**src/rtl/adc_pkg.sv**
```systemverilog
// adc_reader shared types and defaults.
// Serial ADC front end for the badge waterfall.
package adc_pkg;

  typedef enum logic [1:0] {
    ST_IDLE,
    ST_SETUP,
    ST_SHIFT,
    ST_QUIET
  } state_t;

  localparam int ADC_WIDTH = 12;
  localparam int ADC_LEAD  = 1;

endpackage

```
**src/rtl/adc_reader_if.sv**
```systemverilog
// Pin and sample bus of adc_reader.
// master = reader, slave = ADC pins plus datapath side.
interface adc_reader_if #(
  parameter int WIDTH = 12
);
  logic             start;
  logic             free_run;
  logic             sd;
  logic             cs;
  logic             sclk;
  logic             busy;
  logic [WIDTH-1:0] sample;
  logic             valid;
  logic             lead_err;

  modport master (
    input  start, free_run, sd,
    output cs, sclk, busy, sample, valid, lead_err
  );

  modport slave (
    output start, free_run, sd,
    input  cs, sclk, busy, sample, valid, lead_err
  );
endinterface

```
**src/rtl/adc_sclk_gen.sv**
```systemverilog
// SCLK divider for adc_reader.
// rise/fall flag the edge on which sclk will toggle.
module adc_sclk_gen #(
  parameter int CLK_DIV = 2
) (
  input  logic clk,
  input  logic reset_n,
  input  logic en,
  input  logic clear,
  output logic sclk,
  output logic rise,
  output logic fall
);

  localparam int CW = $clog2(CLK_DIV + 1);

  logic [CW-1:0] cnt;
  logic          tick;

  assign tick = en && (cnt == CW'(CLK_DIV - 1));
  assign rise = tick && !sclk;
  assign fall = tick && sclk;

  // Half-period counter; sclk rests high whenever cleared
  always_ff @(posedge clk or negedge reset_n) begin
    if (!reset_n) begin
      cnt  <= '0;
      sclk <= 1'b1;
    end else if (clear) begin
      cnt  <= '0;
      sclk <= 1'b1;
    end else if (tick) begin
      cnt  <= '0;
      sclk <= ~sclk;
    end else if (en) begin
      cnt  <= cnt + 1'b1;
    end
  end

endmodule

```
**src/rtl/adc_reader.sv**
```systemverilog
// ADS7883-style serial ADC reader.
// Drives cs/sclk, shifts in lead + sample bits.
module adc_reader
  import adc_pkg::*;
#(
  parameter int WIDTH   = ADC_WIDTH,
  parameter int LEAD    = ADC_LEAD,
  parameter int CLK_DIV = 2,
  parameter int QUIET   = 2
) (
  input  logic        clk,
  input  logic        reset_n,
  adc_reader_if.master bus
);

  localparam int NB = LEAD + WIDTH;
  localparam int QN = QUIET * 2 * CLK_DIV;
  localparam int BW = $clog2(NB + 1);
  localparam int QW = $clog2(QN + 1);

  state_t           state;
  logic [BW-1:0]    bit_cnt;
  logic [QW-1:0]    q_cnt;
  logic [WIDTH-1:0] shreg;
  logic             lead_flag;
  logic             run;
  logic             clear;
  logic             last;
  logic             rise;
  logic             fall;
  logic             sclk;

  assign run   = (state == ST_SETUP) || (state == ST_SHIFT);
  // Frame ends where the next fall would be: sclk stays high
  assign last  = (state == ST_SHIFT) && fall
               && (bit_cnt == BW'(NB));
  assign clear = !run || last;

  assign bus.sclk = sclk;

  adc_sclk_gen #(
    .CLK_DIV (CLK_DIV)
  ) u_sclk (
    .clk     (clk),
    .reset_n (reset_n),
    .en      (run),
    .clear   (clear),
    .sclk    (sclk),
    .rise    (rise),
    .fall    (fall)
  );

  // Conversion FSM, bit capture and registered outputs
  always_ff @(posedge clk or negedge reset_n) begin
    if (!reset_n) begin
      state        <= ST_IDLE;
      bit_cnt      <= '0;
      q_cnt        <= '0;
      shreg        <= '0;
      lead_flag    <= 1'b0;
      bus.cs       <= 1'b1;
      bus.busy     <= 1'b0;
      bus.valid    <= 1'b0;
      bus.sample   <= '0;
      bus.lead_err <= 1'b0;
    end else begin
      bus.valid <= 1'b0;
      unique case (state)
        ST_IDLE: begin
          if (bus.start || bus.free_run) begin
            state     <= ST_SETUP;
            bus.cs    <= 1'b0;
            bus.busy  <= 1'b1;
            bit_cnt   <= '0;
            shreg     <= '0;
            lead_flag <= 1'b0;
          end
        end
        ST_SETUP: begin
          if (fall) state <= ST_SHIFT;
        end
        ST_SHIFT: begin
          if (last) begin
            state        <= ST_QUIET;
            bus.cs       <= 1'b1;
            bus.valid    <= 1'b1;
            bus.sample   <= shreg;
            bus.lead_err <= lead_flag;
            q_cnt        <= '0;
          end else if (rise) begin
            bit_cnt <= bit_cnt + 1'b1;
            if (bit_cnt < BW'(LEAD))
              lead_flag <= lead_flag | bus.sd;
            else
              shreg <= {shreg[WIDTH-2:0], bus.sd};
          end
        end
        ST_QUIET: begin
          if (q_cnt == QW'(QN - 1)) begin
            state    <= ST_IDLE;
            bus.busy <= 1'b0;
          end else begin
            q_cnt <= q_cnt + 1'b1;
          end
        end
        default: state <= ST_IDLE;
      endcase
    end
  end

endmodule

```
**src/flat_wrapper.sv**
```systemverilog
// flat-port wrapper written by rule: the top's interface ports become plain ports
module adc_reader_flat import adc_pkg::*;
#(
  parameter int WIDTH   = ADC_WIDTH,
  parameter int LEAD    = ADC_LEAD,
  parameter int CLK_DIV = 2,
  parameter int QUIET   = 2
)
  (clk, reset_n, bus_start, bus_free_run, bus_sd, bus_cs, bus_sclk, bus_busy, bus_sample, bus_valid, bus_lead_err);
  adc_reader_if #(.WIDTH(WIDTH)) bus_i ();
  input  logic clk;
  input  logic reset_n;
  input wire logic [$bits(bus_i.start)-1:0] bus_start;
  input wire logic [$bits(bus_i.free_run)-1:0] bus_free_run;
  input wire logic [$bits(bus_i.sd)-1:0] bus_sd;
  output wire logic [$bits(bus_i.cs)-1:0] bus_cs;
  output wire logic [$bits(bus_i.sclk)-1:0] bus_sclk;
  output wire logic [$bits(bus_i.busy)-1:0] bus_busy;
  output wire logic [$bits(bus_i.sample)-1:0] bus_sample;
  output wire logic [$bits(bus_i.valid)-1:0] bus_valid;
  output wire logic [$bits(bus_i.lead_err)-1:0] bus_lead_err;
  assign bus_i.start = bus_start;
  assign bus_i.free_run = bus_free_run;
  assign bus_i.sd = bus_sd;
  assign bus_cs = bus_i.cs;
  assign bus_sclk = bus_i.sclk;
  assign bus_busy = bus_i.busy;
  assign bus_sample = bus_i.sample;
  assign bus_valid = bus_i.valid;
  assign bus_lead_err = bus_i.lead_err;
  adc_reader #(.WIDTH(WIDTH), .LEAD(LEAD), .CLK_DIV(CLK_DIV), .QUIET(QUIET)) u_core (.clk(clk), .reset_n(reset_n), .bus(bus_i));
endmodule
```
**config.mk**
```make
export PLATFORM = asap7
export DESIGN_NAME = adc_reader_flat
export DESIGN_NICKNAME = d
export VERILOG_FILES = /design/src/rtl/adc_pkg.sv /design/src/rtl/adc_reader_if.sv /design/src/rtl/adc_sclk_gen.sv /design/src/rtl/adc_reader.sv /design/src/flat_wrapper.sv
export SDC_FILE = /design/constraint.sdc
export NUM_CORES = 1
export LEC_CHECK = 0
export CAP_MARGIN = 20
export CORE_AREA = 1 1 9.7 9.9
export CORNER = BC
export DETAILED_ROUTE_END_ITERATION = 8
export DIE_AREA = 0 0 10.7 10.9
export DONT_BUFFER_PORTS = 1
export PLACE_DENSITY = 0.7
export SLEW_MARGIN = 20
export SYNTH_ARGS = -nofsm -noshare
export SYNTH_HDL_FRONTEND = slang
export SYNTH_SLANG_ARGS = --single-unit
```
**constraint.sdc**
```tcl
# times in ps, capacitances in fF
create_clock -name clk -period 176 [get_ports clk]
set_input_delay 0 -clock clk [delete_from_list [all_inputs] [get_ports clk]]
set_output_delay 0 -clock clk [all_outputs]
set_load 1 [all_outputs]
```
==> flow_metrics.env, run 1 <==
export IMPL_p_int_mw=0.599
export IMPL_grt_pass1_wl_um=898
export IMPL_clockRootBuffer="BUFx2"
export IMPL_outcome="completed"
export IMPL_seqPwrFrac_pct=32.0
export IMPL_critical_path_endpoint="u_core.shreg[0]"
export IMPL_dieHeight_um=10.9
export IMPL_rrSetupSlack_ps=3
export IMPL_hp_class="in2reg"
export IMPL_drive_gt1_share_pct=28.5
export IMPL_p_sw_share_pct=41.4
export IMPL_wl_m2_um=203
export IMPL_track_usage_pct=5.94
export IMPL_hold_depth=4
export IMPL_synth_cell_type_count=32
export IMPL_maxCapViolCount=0
export IMPL_syn_area_sq_um=29.5
export IMPL_io_buffers=0
export IMPL_p_leak_nw=16.8
export IMPL_p_sw_mw=0.423
export IMPL_fin_crit_ps=173
export IMPL_num_io_pins=22
export IMPL_post_route_drc_count=0
export IMPL_routed_wl_m4_um=48
export IMPL_synthToLayoutAreaGrowth_pct=23.4
export IMPL_fin_cells=327
export IMPL_synth_area_leaders="DFFASRHQNx1 54%, OAI21x1 6.3%, OA21x2 5.2%, AOI21x1 5.1%, OR5x1 5.1%"
export IMPL_grt_overflow_total=0
export IMPL_clock_latency_ps=40
export IMPL_clkPwrFrac_pct=22.0
export IMPL_die_area_sq_um=117
export IMPL_dpl_hpwl_um=369
export IMPL_grt_setup_unrepaired="no"
export IMPL_critPathCaptureType="register"
export IMPL_ir_drop_v=0.00623
export IMPL_numCtsBuffers=5
export IMPL_yosys_area_top_type="DFFASRHQNx1"
export IMPL_vias_per_cell=6.25
export IMPL_path_class="reg2reg"
export IMPL_post_route_period_util_pct=98.1
export IMPL_cts_tree="built"
export IMPL_clockBufferDepth=2
export IMPL_initial_core_util_pct=39.5
export IMPL_totalWireLength_um=539
export IMPL_arrival_ps=201
export IMPL_skew_ps=3.93
export IMPL_r2r_cells=4
export IMPL_ant_nets=0
export IMPL_worstReg2RegEnd="u_core.shreg[0]"
export IMPL_setup_viol=0
export IMPL_r2r_start="u_core.u_sclk.sclk"
export IMPL_grt_max_degree=41
export IMPL_clock_tree_htree_level_count=2
export IMPL_fp_dieW_um=10.7
export IMPL_clock_sinks=42
export IMPL_combPwrFrac_pct=45.9
export IMPL_initialDrtViolationCount=53
export IMPL_crit_required_ps=204
export IMPL_worstMarginPinSlew_ps=127
export IMPL_dp_slack_ps=4.32
export IMPL_antennaDiodeCount=0
export IMPL_avgRoutedWirePerCell_um=1.65
export IMPL_placed_cells=297
export IMPL_core_sq_um=74.6
export IMPL_yosysTopAreaCellShare_pct=54.0
export IMPL_startpoint="u_core.u_sclk.sclk"
export IMPL_num_vias=2044
export IMPL_ys_warnings_count=1
export IMPL_fillers=382
export IMPL_drt_first_pass_iters=4
export IMPL_slew_viol_final=0
export IMPL_critPathLaunchType="register"
export IMPL_fin_ws_ps=3.32
export IMPL_cts_resized=0
export IMPL_gp_congestion=0.556
export IMPL_fmax_mhz=5790
export IMPL_nets=267
export IMPL_relSlewSlack_pct=60.2
export IMPL_ys_seq_area_share_pct=54.0
export IMPL_worstPathMaxFanout=7
export IMPL_synth_avg_cell_area_sq_um=0.159
export IMPL_path_clk_slew_ps=28
export IMPL_wl_m3_um=269
export IMPL_synth_cells=186
export IMPL_rows=32
export IMPL_first_global_vias=1913
export IMPL_powerDensity_nw_per_um2=28100
export IMPL_finalHoldViolCount=0
export IMPL_synth_seq_cells=42
## layer usage
metal  share of wire [%]  global-route usage [%]  vias to the layer above
M7                     0                       0                        -
M6                     0                       0                        0
M5                   3.2                    2.23                        0
M4                   8.9                    1.67                       14
M3                    50                    11.6                       98
M2                    38                    13.6                     1161
M1                     -                       -                      771
## power by group through the flow
stage | Clock, mW | Combinational (mW) | Sequential, mW
finish | 0.225 | 0.469 | 0.327
detailed placement | 0 | 0.433 | 0.333
CTS | 0.229 | 0.454 | 0.327
global placement | 0 | 0.431 | 0.332
global route | 0.239 | 0.492 | 0.330
floorplan | 0 | 0.343 | 0.338
## per-stage QoR
stage	util, %	hold WS (ps)	instance area (sq um)	total power [mW]	TNS (ps)
2_1_floorplan	-	-25.8	31.3	0.681	-6.42
3_3_place_gp	45.3	-16.2	33.8	0.763	0
3_5_place_dp	45.3	-16.1	33.8	0.766	0
4_1_cts	48.3	1.41	36.1	1.01	0
5_1_grt	48.8	2.18	36.4	1.06	0
6_report	48.8	3.59	36.4	1.02	0
## logic make-up after synthesis
group | synth area share [%]
AND/OR/NAND/NOR | 15.5
AO/OA/AOI/OAI | 21.5
buffers and inverters | 7.81
other | 0.148
XOR/XNOR | 1.09
flip-flops | 54.0
## cells in the mapped netlist
master	number
DFFASRHQNx1	42
AOI22x1	1
OR3x1	9
AO21x1	5
OA21x2	15
AOI221x1	1
AND2x2	4
AND4x2	1
AND3x1	3
TIEHIx1	1
AO32x1	2
OR2x2	1
BUFx6f	2
INVx4	1
OR5x2	1
NOR2x1	4
INVx2	1
INVx3	1
BUFx3	2
XNOR2x2	1
XOR2x2	1
OR5x1	13
AND5x1	2
AOI21x1	13
OAI21x1	16
AOI211x1	1
OA211x2	2
OR4x1	4
INVx1	27
OR3x4	1
BUFx2	6
AND4x1	2
## registers in the layout, indices dropped and copies added (netlist names)
name                 count
u_core.q_cnt             4
u_core.u_sclk.sclk       1
u_core.bus.sample       12
u_core.state             2
u_core.u_sclk.cnt        2
u_core.bit_cnt           4
u_core.bus.cs            1
u_core.bus.busy          1
u_core.bus.valid         1
u_core.lead_flag         1
u_core.shreg            12
u_core.bus.lead_err      1
## what timing repair did
| action | in CTS | in global routing |
|---|---|---|
| hold buffers | 17 | 0 |
| setup endpoints to repair | 8 | 9 |
| setup buffers | 0 | 4 |
| hold endpoints to repair | 62 | 0 |
| cloned | 1 | 0 |
| pin swaps | 1 | 0 |
## worst max-delay path, stage by stage (launching register included)
cell and delay, ps:
DFFASRHQNx1 57, INVx4 8, OR5x1 48, OR5x1 40, OAI21x1 7
## cell type report
class / instances / area (sq um) / share of cell area (%)
clock buffer: 7 / 0.773 / 2.12
sequential: 42 / 15.9 / 43.7
inverter: 30 / 1.40 / 3.84
clock inverter: 1 / 0.0875 / 0.240
tie: 42 / 1.84 / 5.05
multi-input combinational: 104 / 11.4 / 31.2
tap: 64 / 1.87 / 5.13
timing repair buffer: 37 / 3.16 / 8.69
## cells in the final DEF, fill, tap and decap left out, drive strengths merged, types with 2 or more instances in the layout
master and count:
BUF 44, DFFASRHQN 42, TIEHI 42, INV 31
OAI21 16, OA21 15, OR5 15, AOI21 13
OR3 10, AO21 5, OR4 4, AND2 4
NOR2 4, AND3 3, AND4 3, AND5 2
OA211 2, AO32 2
## worst min path at each step
stage	to	from
finish	u_core.bus.busy	bus_free_run
global placement	u_core.bus.cs	reset_n
floorplan	u_core.bus.cs	reset_n
CTS	u_core.bus.busy	bus_free_run
detailed placement	u_core.q_cnt[2]	reset_n
global route	u_core.bus.busy	bus_start
(Power assumes the default switching activity.)
==> run 2: changes to the inputs <==
- SETUP_SLACK_MARGIN: unset -> 5.0
==> flow_metrics.env, run 2 (same netlist as run 1, synthesis figures left out) <==
export IMPL_ir_drop_v=0.00637
export IMPL_fmax_mhz=5920
export IMPL_num_vias=2097
export IMPL_critPathLaunchType="register"
export IMPL_critPathCaptureType="register"
export IMPL_die_area_sq_um=117
export IMPL_p_leak_nw=17.5
export IMPL_drt_first_pass_iters=3
export IMPL_avgRoutedWirePerCell_um=1.64
export IMPL_antennaDiodeCount=0
export IMPL_outcome="completed"
export IMPL_clock_tree_htree_level_count=2
export IMPL_clock_latency_ps=40
export IMPL_clockBufferDepth=2
export IMPL_slew_viol_final=0
export IMPL_dieHeight_um=10.9
export IMPL_drive_gt1_share_pct=30.3
export IMPL_arrival_ps=194
export IMPL_vias_per_cell=6.34
export IMPL_powerDensity_nw_per_um2=28000
export IMPL_worstPathMaxFanout=12
export IMPL_io_buffers=0
export IMPL_clockRootBuffer="BUFx2"
export IMPL_grt_overflow_total=0
export IMPL_fillers=379
export IMPL_post_route_drc_count=0
export IMPL_fin_crit_ps=169
export IMPL_grt_max_degree=41
export IMPL_setup_viol=0
export IMPL_gp_congestion=0.556
export IMPL_hp_class="in2reg"
export IMPL_numCtsBuffers=5
export IMPL_fp_dieW_um=10.7
export IMPL_post_route_period_util_pct=96.0
export IMPL_final_cell_mix="42 x DFFASRHQNx1, 42 x TIEHIx1, 26 x INVx1, 22 x BUFx2, 21 x BUFx3"
export IMPL_fin_area_sq_um=36.8
export IMPL_core_sq_um=74.6
export IMPL_grt_pass1_wl_um=897
export IMPL_ant_nets=0
export IMPL_initial_core_util_pct=39.5
export IMPL_num_io_pins=22
export IMPL_grt_setup_unrepaired="yes"
export IMPL_reg_top3="u_core.bus.sample: 12 flops, u_core.shreg: 12 flops"
export IMPL_path_clk_slew_ps=28
export IMPL_totalWireLength_um=542
export IMPL_track_usage_pct=5.92
export IMPL_cts_tree="built"
export IMPL_initialDrtViolationCount=51
export IMPL_rows=32
export IMPL_dpl_hpwl_um=369
export IMPL_maxCapViolCount=0
export IMPL_setup_tns_ps=0
export IMPL_synthToLayoutAreaGrowth_pct=24.7
export IMPL_crit_required_ps=201
export IMPL_relSlewSlack_pct=59.5
export IMPL_clock_sinks=42
export IMPL_nets=271
export IMPL_finalHoldViolCount=0
export IMPL_path_class="reg2reg"
export IMPL_worstMarginPinSlew_ps=130
export IMPL_first_global_vias=1926
export IMPL_skew_ps=4.13
export IMPL_placed_cell_area_sq_um=33.8
-- run 2: layout make-up --
class	instances	area [sq um]	share of cell area, %
inverters	30	1.43	3.88
clock buffers	7	0.773	2.10
multi-input cells	104	11.4	30.9
clock inverters	1	0.0875	0.238
well taps	64	1.87	5.07
repair buffers	41	3.51	9.55
tie cells	42	1.84	4.99
flip-flops and latches	42	15.9	43.3
-- run 2: path summary, 6_finish.rpt --
| path | startpoint | end | slack (ps) | cells past startpoint |
|---|---|---|---|---|
| worst max-delay path | u_core.state[1] | u_core.shreg[0] | 7 | 6 |
| max in group asynchronous | reset_n | u_core.shreg[0] | 106 | 6 |
| worst min-delay path | bus_start | u_core.bus.busy | 5 | 4 |
| min in group asynchronous | reset_n | u_core.bus.cs | 9 | 6 |
| worst min register to register | u_core.shreg[11] | u_core.shreg[11] | 41 | 1 |
| worst max register to register | u_core.state[1] | u_core.shreg[0] | 7 | 6 |
-- run 2: timing repair --
item / CTS / global route
gates cloned: 1 / 0
setup endpoints to repair: 18 / 28
pin swaps: 1 / 8
setup buffers: 2 / 6
gates resized for setup: 2 / 1
hold endpoints to repair: 62 / 0
hold buffers: 17 / 0
-- run 2: worst max-delay path, stage by stage (launching register included) --
cell and delay [ps]:
DFFASRHQNx1 57, INVx1 14, BUFx3 18, AND2x2 19, AOI22x1 11, BUFx6f 19, OAI21x1 11
-- run 2: per-stage QoR --
step                      util, %  worst slack (ps)  std cells  total power, mW  hold slack [ps]
after global routing         49.3              4.58        331             1.07             2.62
after global placement       45.3              5.00        297            0.763            -16.2
final                        49.3              7.01        331             1.03             4.59
after CTS                    48.6              5.22        325             1.03             2.66
after detailed placement     45.3              4.32        297            0.766            -16.1
after floorplan                 -            -0.722        227            0.681            -25.8
-- run 2: power breakdown --
| part | switching [mW] | total [mW] | internal (mW) | leakage (nW) |
|---|---|---|---|---|
| Combinational | 0.265 | 0.478 | 0.213 | 12.5 |
| Sequential | 0.0406 | 0.327 | 0.287 | 4.33 |
| Clock | 0.119 | 0.225 | 0.106 | 0.663 |
| Total | 0.425 | 1.03 | 0.605 | 17.5 |
-- run 2: per-layer routing --
layer  track usage (%)  routed length, um  share of wire (%)  vias to the layer above
M7                   0                  0                  0                        -
M6                   0                  0                  0                        0
M5                2.30                 18                3.3                        0
M4                1.59                 51                9.4                       14
M3                11.7                272                 50                      105
M2                13.4                199                 37                     1199
M1                   -                  -                  -                      779
==> run 3: changes to the inputs <==
- CORE_AREA: 1 1 9.7 9.9 -> 1 1 10 10.2
- DIE_AREA: 0 0 10.7 10.9 -> 0 0 11 11.2
- PLACE_DENSITY: 0.7 -> 0.53
- SYNTH_HIERARCHICAL: unset -> 1
- SYNTH_MINIMUM_KEEP_SIZE: unset -> 0
- clock period: 176 -> 200 ps (I/O delays scaled with it)
==> flow_metrics.env, run 3 <==
export IMPL_ir_drop_v=0.00692
export IMPL_antennaDiodeCount=0
export IMPL_avgRoutedWirePerCell_um=1.44
export IMPL_path_class="reg2reg"
export IMPL_final_cell_mix="42 x DFFASRHQNx1, 42 x TIEHIx1, 26 x INVx1, 21 x BUFx2"
export IMPL_async_flop_share_pct=100
export IMPL_fin_ws_ps=-32.9
export IMPL_synth_cells=211
export IMPL_p_leak_nw=21.6
export IMPL_synth_area_leaders="DFFASRHQNx1 50%, NOR2x1 7.2%, OA21x2 5.5%, NAND2x1 4.7%, INVx1 4.0%"
export IMPL_ant_nets=0
export IMPL_synthToLayoutAreaGrowth_pct=26.8
export IMPL_dp_slack_ps=-26.5
export IMPL_fmax_mhz=4290
export IMPL_synth_most_common_cell="DFFASRHQNx1"
export IMPL_synth_seq_cells=42
export IMPL_post_route_drc_count=0
export IMPL_use_m3_pct=10.7
export IMPL_grt_setup_unrepaired="yes"
export IMPL_rows=33
export IMPL_syn_area_sq_um=31.6
export IMPL_finalHoldViolCount=0
export IMPL_clock_sinks=42
export IMPL_num_io_pins=22
export IMPL_p_sw_mw=0.467
export IMPL_hp_class="in2reg"
export IMPL_gp_congestion=0.522
export IMPL_slew_viol_final=0
export IMPL_critPathCaptureType="register"
export IMPL_ys_warnings_count=34
export IMPL_reg_top3="u_core/bus.sample: 12 flops, u_core/shreg: 12 flops"
export IMPL_maxCapViolCount=0
export IMPL_violations="setup timing"
export IMPL_seqPwrFrac_pct=29.3
export IMPL_total_power_mw=1.07
export IMPL_cts_tree="built"
export IMPL_ys_top_cells_by_count="42 x DFFASRHQNx1, 29 x INVx1, 26 x NOR2x1"
export IMPL_outcome="complete, but fails checks"
export IMPL_worstMarginPinSlew_ps=124
export IMPL_grt_pass1_wl_um=865
export IMPL_grt_max_degree=41
export IMPL_setup_tns_ps=-962
export IMPL_combPwrFrac_pct=55.3
export IMPL_nets=296
export IMPL_post_route_period_util_pct=116
export IMPL_grt_busiest_layer="M2"
export IMPL_arrival_ps=262
export IMPL_totalWireLength_um=516
export IMPL_p_int_mw=0.605
export IMPL_ys_seq_area_share_pct=50.3
export IMPL_clock_latency_ps=42
export IMPL_io_buffers=0
export IMPL_p_sw_share_pct=43.5
export IMPL_die_area_sq_um=123
export IMPL_path_clk_slew_ps=31
export IMPL_drive_gt1_share_pct=40.8
export IMPL_core_sq_um=79.9
export IMPL_m4_usage_pct=1.82
export IMPL_grtUsagem2_pct=12.5
export IMPL_powerDensity_nw_per_um2=26700
export IMPL_yosysTopAreaCellShare_pct=50.3
export IMPL_initial_core_util_pct=39.6
export IMPL_yosys_area_top_type="DFFASRHQNx1"
export IMPL_synth_cell_type_count=34
export IMPL_clockBufferDepth=2
export IMPL_dieHeight_um=11.2
export IMPL_first_global_vias=1882
export IMPL_synth_flop_cell="DFFASRHQNx1"
export IMPL_grt_overflow_total=0
export IMPL_numCtsBuffers=5
export IMPL_clockRootBuffer="BUFx2"
export IMPL_setup_viol=40
export IMPL_relSlewSlack_pct=61.4
export IMPL_synth_avg_cell_area_sq_um=0.150
export IMPL_skew_ps=4.39
export IMPL_clkPwrFrac_pct=15.5
export IMPL_worstPathMaxFanout=9
export IMPL_num_vias=2006
export IMPL_critPathLaunchType="register"
export IMPL_fin_crit_ps=233
export IMPL_fp_dieW_um=11
export IMPL_dpl_hpwl_um=349
export IMPL_clock_tree_htree_level_count=2
export IMPL_track_usage_pct=5.43
export IMPL_initialDrtViolationCount=75
export IMPL_drt_first_pass_iters=3
export IMPL_crit_required_ps=229
export IMPL_vias_per_cell=5.60
run 3: cell count changes after synthesis, sizes merged, moves of 4 or more:
cell	before	now
AO21	5	17
AOI21	13	5
NAND2	0	18
NOR2	4	26
OAI21	16	4
OR2	1	6
OR3	10	5
OR4	4	0
OR5	14	1
run 3: power by group through the flow:
stage / registers, mW / clock network [mW] / logic (mW)
global placement: 0.322 / 0 / 0.536
global route: 0.317 / 0.178 / 0.618
floorplan: 0.329 / 0 / 0.457
CTS: 0.314 / 0.170 / 0.582
detailed placement: 0.321 / 0 / 0.534
finish: 0.314 / 0.166 / 0.592
run 3: per-stage QoR:
step	utilization, %	cells	cell area [sq um]	hold WS, ps
after floorplan	-	251	34.0	-25.8
after global placement	45.6	328	36.4	-15.9
after detailed placement	45.6	328	36.4	-15.7
after CTS	49.6	356	39.6	2.86
after global routing	50.2	358	40.1	3.96
final	50.2	358	40.1	3.72
run 3: kinds of logic after synthesis:
logic type | count (synthesis) | share of synthesized area (%)
simple gates | 69 | 20.0
compound gates | 53 | 18.3
buf+inv | 43 | 10.1
flops | 42 | 50.3
xor+xnor | 2 | 1.01
other cells | 2 | 0.277
run 3: area by class of cell:
type                    instances  area, sq um
multi-input cells             124         13.3
well taps                      66         1.92
fillers                       430         39.8
inverters                      32         1.62
tie cells                      42         1.84
flip-flops and latches         42         15.9
repair buffers                 43         4.58
clock inverters                 3        0.496
repair inverters                1        0.102
clock buffers                   5        0.365
run 3: timing repair:
action                                  in CTS  in global routing
setup buffers                                2                  1
pin swaps                                   11                  2
endpoints found under the setup margin      40                 40
gates resized for setup                     19                  5
hold buffers                                15                  0
gates cloned                                 3                  1
hold endpoints to repair                    47                  0
run 3: worst max-delay path, cell delays in order (launching register included):
cell         delay (ps)
DFFASRHQNx1          49
XOR2x2               29
AND4x2               26
INVx2                 6
OR5x1                35
OA211x2              30
BUFx6f               20
NOR2x1                8
OR2x2                15
run 3: layer usage:
metal  share of wire [%]  wire length (um)
M4                   7.0                36
M3                    48               250
M7                     0                 0
M5                   3.1                16
M6                     0                 0
M2                    41               212
run 3: worst paths after layout:
path	endpoint	startpoint	depth (start not counted)	slack, ps
setup / recovery	u_core/shreg[0]	u_core/state[0]	8	-33
hold reg to reg	u_core/lead_flag	u_core/lead_flag	1	43
setup reg to reg	u_core/shreg[0]	u_core/state[0]	8	-33
min in group asynchronous	u_core/u_sclk/sclk	reset_n	6	9
hold / removal	u_core/lead_flag	bus_sd	6	4
max in group asynchronous	u_core/lead_flag	reset_n	6	135
